==> src/rtl/mem_burst_ctrl.sv <==
// mem_burst_ctrl: burst sequencer; host CMD/WD/RD valid-ready handshakes in, memory WE/EN(active-low)/A/D strobes out, Q sampled into RD
module mem_burst_ctrl #(
  parameter int DW = 8,
  parameter int AW = 2
) (
  input  logic          CLK,
  input  logic          RSTN,
  input  logic          CMD_VALID,
  output logic          CMD_READY,
  input  logic          CMD_WR,
  input  logic [AW-1:0] CMD_ADDR,
  input  logic [AW-1:0] CMD_LEN,
  input  logic          WD_VALID,
  output logic          WD_READY,
  input  logic [DW-1:0] WD,
  output logic          RD_VALID,
  input  logic          RD_READY,
  output logic [DW-1:0] RD,
  output logic          BUSY,
  output logic          DONE,
  output logic          WE,
  output logic          EN,
  output logic [AW-1:0] A,
  output logic [DW-1:0] D,
  input  logic [DW-1:0] Q
);
  typedef enum logic [3:0] {
    IDLE, W_WAIT, W_SETUP, W_STROBE, W_HOLD, R_ADDR, R_SAMPLE, R_OUT, FIN
  } state_t;
  state_t state, state_nx;
  logic [AW-1:0] addr, addr_nx, rem, rem_nx, a_nx;
  logic [DW-1:0] d_nx, rd_nx;
  logic          we_nx, en_nx, rd_valid_nx, done_nx, last;
  assign CMD_READY = state == IDLE;
  assign WD_READY  = state == W_WAIT;
  assign BUSY      = state != IDLE;
  assign last      = rem == '0;
  always_comb begin
    state_nx    = state;
    addr_nx     = addr;
    rem_nx      = rem;
    a_nx        = A;
    d_nx        = D;
    rd_nx       = RD;
    rd_valid_nx = RD_VALID;
    en_nx       = EN;
    we_nx       = 1'b0;
    done_nx     = 1'b0;
    case (state)
      IDLE: if (CMD_VALID) begin
        addr_nx  = CMD_ADDR;
        rem_nx   = CMD_LEN;
        a_nx     = CMD_ADDR;
        en_nx    = 1'b0;
        state_nx = CMD_WR ? W_WAIT : R_ADDR;
      end
      W_WAIT: if (WD_VALID) begin
        d_nx     = WD;
        a_nx     = addr;
        state_nx = W_SETUP;
      end
      W_SETUP: begin
        we_nx    = 1'b1;
        state_nx = W_STROBE;
      end
      W_STROBE: state_nx = W_HOLD;
      W_HOLD: begin
        done_nx  = last;
        rem_nx   = last ? rem : rem - 1'b1;
        addr_nx  = last ? addr : addr + 1'b1;
        state_nx = last ? FIN : W_WAIT;
      end
      R_ADDR: begin
        a_nx     = addr;
        state_nx = R_SAMPLE;
      end
      R_SAMPLE: begin
        rd_nx       = Q;
        rd_valid_nx = 1'b1;
        state_nx    = R_OUT;
      end
      R_OUT: if (RD_READY) begin
        rd_valid_nx = 1'b0;
        done_nx     = last;
        rem_nx      = last ? rem : rem - 1'b1;
        addr_nx     = last ? addr : addr + 1'b1;
        state_nx    = last ? FIN : R_ADDR;
      end
      FIN: begin
        en_nx    = 1'b1;
        state_nx = IDLE;
      end
      default: state_nx = IDLE;
    endcase
  end
  always_ff @(posedge CLK or negedge RSTN) begin
    if (!RSTN) begin
      state    <= IDLE;
      addr     <= '0;
      rem      <= '0;
      A        <= '0;
      D        <= '0;
      RD       <= '0;
      RD_VALID <= 1'b0;
      WE       <= 1'b0;
      EN       <= 1'b1;
      DONE     <= 1'b0;
    end else begin
      state    <= state_nx;
      addr     <= addr_nx;
      rem      <= rem_nx;
      A        <= a_nx;
      D        <= d_nx;
      RD       <= rd_nx;
      RD_VALID <= rd_valid_nx;
      WE       <= we_nx;
      EN       <= en_nx;
      DONE     <= done_nx;
    end
  end
endmodule

==> config.mk <==
export PLATFORM = ihp-sg13g2
export DESIGN_NAME = mem_burst_ctrl
export DESIGN_NICKNAME = d
export VERILOG_FILES = /design/src/rtl/mem_burst_ctrl.sv
export SDC_FILE = /design/constraint.sdc
export NUM_CORES = 1
export LEC_CHECK = 0
export ABC_AREA = 1
export BUFFER_PORTS_ARGS = -buffer_cell sg13g2_buf_2
export CORE_UTILIZATION = 50
export CTS_BUF_LIST = sg13g2_buf_16
export DETAILED_ROUTE_END_ITERATION = 10
export PLACE_DENSITY = 0.8
export REMOVE_ABC_BUFFERS = 1
export SKIP_CTS_REPAIR_TIMING = 1
export SYNTH_ARGS = -nofsm -noshare
export SYNTH_HDL_FRONTEND = slang
export SYNTH_SLANG_ARGS = --single-unit
==> constraint.sdc <==
create_clock -name CLK -period 1.3 [get_ports CLK]
set_clock_uncertainty 0.1 [all_clocks]
set_input_delay 0.065 -clock CLK [delete_from_list [all_inputs] [get_ports CLK]]
set_output_delay 0.065 -clock CLK [all_outputs]
set_load 0.005 [all_outputs]
* After elaboration in Yosys (flattened, before gate mapping)
Cells that the tools add are included.
** Cells by class
- Shifts and indexed selects :: 0
- Reduce and logical (&&, ||, !) cells :: 13
- Magnitude comparators :: 0
- Div/mod/pow operators :: 0
- Add/subtract/negate cells :: 2
- Multiplexer cells :: 24
- Bitwise logic cells :: 0
- Equality and inequality tests :: 11
- Multipliers :: 0
** Operators by type and width (count)
- case mux 4 bit (8 select lines) :: 1
- 2-to-1 mux 4 bit :: 5
- case mux 2 bit (3 select lines) :: 3
- == test 4 x 3 -> 1 bit, second input constant :: 4
- 2-to-1 mux 2 bit :: 7
- AND reduction 3 bit :: 3
- == test 4 x 2 -> 1 bit, second input constant :: 2
- != test 2 bit, second input constant :: 3
- case mux 1 bit (2 select lines) :: 3
- AND reduction 2 bit :: 3
- nonzero test 3 bit :: 2
- == test 4 x 1 -> 1 bit, second input constant :: 1
- == test 4 bit, second input constant :: 1
- zero test 4 bit :: 1
- 2-to-1 mux 1 bit :: 4
- nonzero test 2 bit :: 2
- nonzero test 4 bit :: 1
- 2-to-1 mux 3 bit :: 1
- adder 2 x 1 -> 2 bit, second input constant :: 1
- zero test 2 bit :: 1
- subtractor 2 x 1 -> 2 bit, second input constant :: 1
** Storage, ports and cells
- Bits in latches :: 0
- Memories kept :: 0
- Output and inout port bits :: 25
- Input port bits :: 26
- Word-level logic and storage cells :: 60
- Bits in registers :: 30
- Memory bits (read-only) :: 0
- Bits in writable memories :: 0

* Logic depth before layout (Yosys ltp)
- Word-level depth :: 4
- Depth in mapped cells :: 9
- Gate-level depth less buffers :: 9

* Least setup slack after synthesis
OpenSTA, ideal clock, no wires.
- Kind :: register -> register
- Start point :: register state[2]
- End point :: register addr[0]
- Path slack :: 0.250 ns
- Buffers on the path :: 0
- Arrival time :: 0.832 ns
- Stages on the path, launching flop included :: 9
- Path through :: dfrbpq_1 inv_4 nor2_2 nand2_2 nand2_2 nand2_2 nand3_1 nand2_1 nand2_1
** On the way
- Cells in the longest elaborated chain, start to end :: 3
- Elaborated cells between the ends (all ways) :: 8
** RTL lines
- start, declared :: line 30 : state_t state, state_nx;
- start signal, assigned :: line 109 : state <= state_nx;
- == test 4 x 3 -> 1 bit / zero test 4 bit (equally long branches) :: line 49 : case (state)
- != test 2 bit (no line) / nonzero test 3 bit (equally long branches)
- AND reduction 3 bit (no line)
- end signal, assigned :: line 110 : addr <= addr_nx;
- end, declared :: line 31 : logic [AW-1:0] addr, addr_nx, rem, rem_nx, a_nx;
Parallel ways exist; a longest one is shown, timed or not.
A chain may end at the register's enable or synchronous reset.

* Final worst setup path
- Start point :: register state[0]
- End point :: register D[2]
** On the way
- Cells in the longest elaborated chain, start to end :: 2
** RTL lines
- == test 4 x 1 -> 1 bit :: line 49
- AND reduction 2 bit (no line)
- end signal, assigned :: line 113 : D <= d_nx;
- end, declared :: line 24 : output logic [DW-1:0] D,
Every way passes these cells.

==> impl_metrics.csv <==
group,metric,value,unit
placed_design,io_buffers,50,
detailed_routing,drt_iter0_drc,58,
sta,hold_violations,0,
global_routing,antenna_found_initial,0,
layout,syn2layout_area_growth,39.3,%
min_path,whs_endpoint,"D[3]",
layout,diodes,0,
cts,cts.sinks,30,
synthesis,ys_ff_latch,30,
worst_setup_path,worstSetupPathType,"reg -> reg",
sta,period_share,0.921,
layout,nNetsFinal,242,
sta,max_slew_margin,0.913,
sta,worstMarginPinSlew,218,ps
min_path,worstHoldStart,"WD[3]",
power,power,0.00476,W
worst_setup_path,startpoint,"state[0]",
sta,setup_slack,102,ps
detailed_routing,first_pass_iters,4,
worst_setup_path,worstSetupEndpointType,"register",
synthesis,synthMuxAreaShare,0.112,
synthesis,synth_compound_area_frac,0.0357,
cts,tritoncts,"done",
die,core,4870,µm²
placed_design,place_area,3100,µm²
global_routing,grt_pass1_vias,1209,
sta,setup-violations-final,0,
cts,cts.path.max_buffers,2,
synthesis,synth.avg_cell_area,18.2,µm²
placed_design,place_hpwl,4.12,mm
cts,cts-buffers-inserted,9,
cts,cts.htree.levels,3,
synthesis,syn-cell-area,2590,µm²
cts,insertion_delay,150,ps
detailed_routing,ant_nets,0,
synthesis,synthCells,142,
worst_setup_path,worst_setup_path_start_kind,"register",
sta,rsz0062_at_grt,"no",
sta,final-max-slew-violation-count,0,
cts,cts.clk_slew.worst_paths,20,ps
placed_design,routabilityCongestion,0.489,
placed_design,dpl_worst_slack,103,ps
detailed_routing,vias_per_cell,5.60,
detailed_routing,vias,1210,
die,rows,18,
worst_setup_path,r2r-end,"D[2]",
status,status,"finished clean",
detailed_routing,wirelength,5.51,mm
die,taps,0,
run,maxCapViolCount,0,
die,ios,51,
detailed_routing,avgRoutedWirePerCell,25.5,µm
min_path,hold-path-cell-count,2,
sta,fin_crit,1200,ps
worst_setup_path,worst_ep_required_time,1230,ps
die,dieHeight,107,µm
die,die_area,11400,µm²
min_path,holdCritPathClass,"in -> reg",
global_routing,grt_max_degree,9,
synthesis,yosys.area_share.simple,0.246,
detailed_routing,drc,0,
synthesis,synth-xor-area-share,0.0112,
layout,finalInstanceArea,3610,µm²
global_routing,grt-ovfl-total,0,
worst_setup_path,reg2regPathDepth,6,
layout,layout-drive-gt1-share,0.361,
sta,drv_fanout,0,
power,vdd_ir_drop_max,10800,µV
synthesis,synth_comb_area_leader,"simple AND/OR/NAND/NOR gates",
power,p_leak,112,nW
die,die_w,107,µm
synthesis,ys_types,19,
synthesis,seq_area_frac_synth,0.568,
layout,utilization,0.741,
global_routing,grt.total_usage,0.0664,
worst_setup_path,critPathArrivalTime,1130,ps
die,start_util,0.532,
sta,fmax,0.835,GHz
global_routing,grt_first_pass_wirelength,8.03,mm
worst_setup_path,crit_fanout,8,
worst_setup_path,reg2reg_slack,100,ps
worst_setup_path,r2r_start,"state[0]",
power,power.density,1320,nW/µm²
synthesis,yosys_warnings,1,
cts,clock-root-buffer,"buf_16",
sta,tns,0,ps
worst max-delay path, cell delays in order (launching register included):
cell and delay (ps):
dfrbpq_1 250, inv_2 60, nor2_2 80, nand2_2 110
nor2_2 110, nand2_2 180, mux2_1 190
metrics by stage:
step           std cells  hold WS, ps
2_1_floorplan        141         62.0
3_3_place_gp         199          158
3_5_place_dp         199          158
4_1_cts              210        -4.63
5_1_grt              216        0.724
6_report             216         8.24
cells in the final DEF, fill, tap and decap left out, types with 2 or more instances in the layout:
master,n
inv_2,2
nand2_2,8
dfrbpq_1,30
nand2b_1,6
nand2_1,26
buf_1,8
buf_2,51
inv_1,9
o21ai_1,7
mux2_1,16
buf_16,9
nand3b_1,3
nor2_1,7
nor2_2,7
dlygate4sd3_1,5
nand3_1,12
nor3_1,4
a21oi_1,2
layer usage:
metal | wire (µm) | up-vias | GRT usage
Metal1 | - | 646 | -
Metal2 | 3070 | 546 | 0.180
Metal3 | 2360 | 18 | 0.0958
Metal4 | 76 | 0 | 0
Metal5 | 0 | - | 0
worst max path at each step:
stage	endpoint	slack [ps]	cells past startpoint
floorplan	RD[0]	160	4
global route	state[2]	0.5	9
detailed placement	rem[1]	100	8
finish	D[2]	100	6
CTS	rem[1]	90	8
global placement	rem[0]	180	8
sequential cells by signal, indices dropped and copies added, names as in the netlist:
register  count
A             2
D             8
DONE          1
EN            1
RD            8
RD_VALID      1
WE            1
addr          2
rem           2
state         4
power breakdown:
part	total (W)	internal, W	switching [W]
Clock	0.00134	0.00101	0.000334
Sequential	0.00209	0.00189	0.000199
Combinational	0.00133	0.000655	0.000676
synthesized netlist by cell type:
| cell type | count | area (µm²) |
|---|---|---|
| a21oi_1 | 2 | 18.1 |
| a22oi_1 | 1 | 10.8 |
| buf_1 | 1 | 7.26 |
| dfrbpq_1 | 30 | 1470 |
| inv_1 | 7 | 38.1 |
| inv_2 | 2 | 14.5 |
| inv_4 | 1 | 10.9 |
| mux2_1 | 16 | 290 |
| nand2_1 | 26 | 189 |
| nand2_2 | 8 | 87.1 |
| nand2b_1 | 6 | 54.4 |
| nand3_1 | 12 | 109 |
| nand3b_1 | 3 | 38.1 |
| nor2_1 | 8 | 58.1 |
| nor2_2 | 6 | 65.3 |
| nor3_1 | 4 | 36.3 |
| o21ai_1 | 7 | 63.5 |
| xnor2_1 | 1 | 14.5 |
| xor2_1 | 1 | 14.5 |
logic make-up (layout without fill, tap and decap cells):
family / Yosys count / after routing
DFF: 30 / 30
AOI/OAI and AO/OA: 10 / 10
and+or+nand+nor: 73 / 73
xor gates and xnor gates: 2 / 2
buffers and inverters: 11 / 85
muxes: 16 / 16
final cells by class:
type	count	area [µm²]
Clock buffer	9	408
Clock inverter	2	10.9
Fill cell	212	1260
Inverter	10	63.5
Multi-Input combinational cell	101	1050
Sequential cell	30	1470
Timing Repair Buffer	64	602
(Power assumes the default switching activity.)
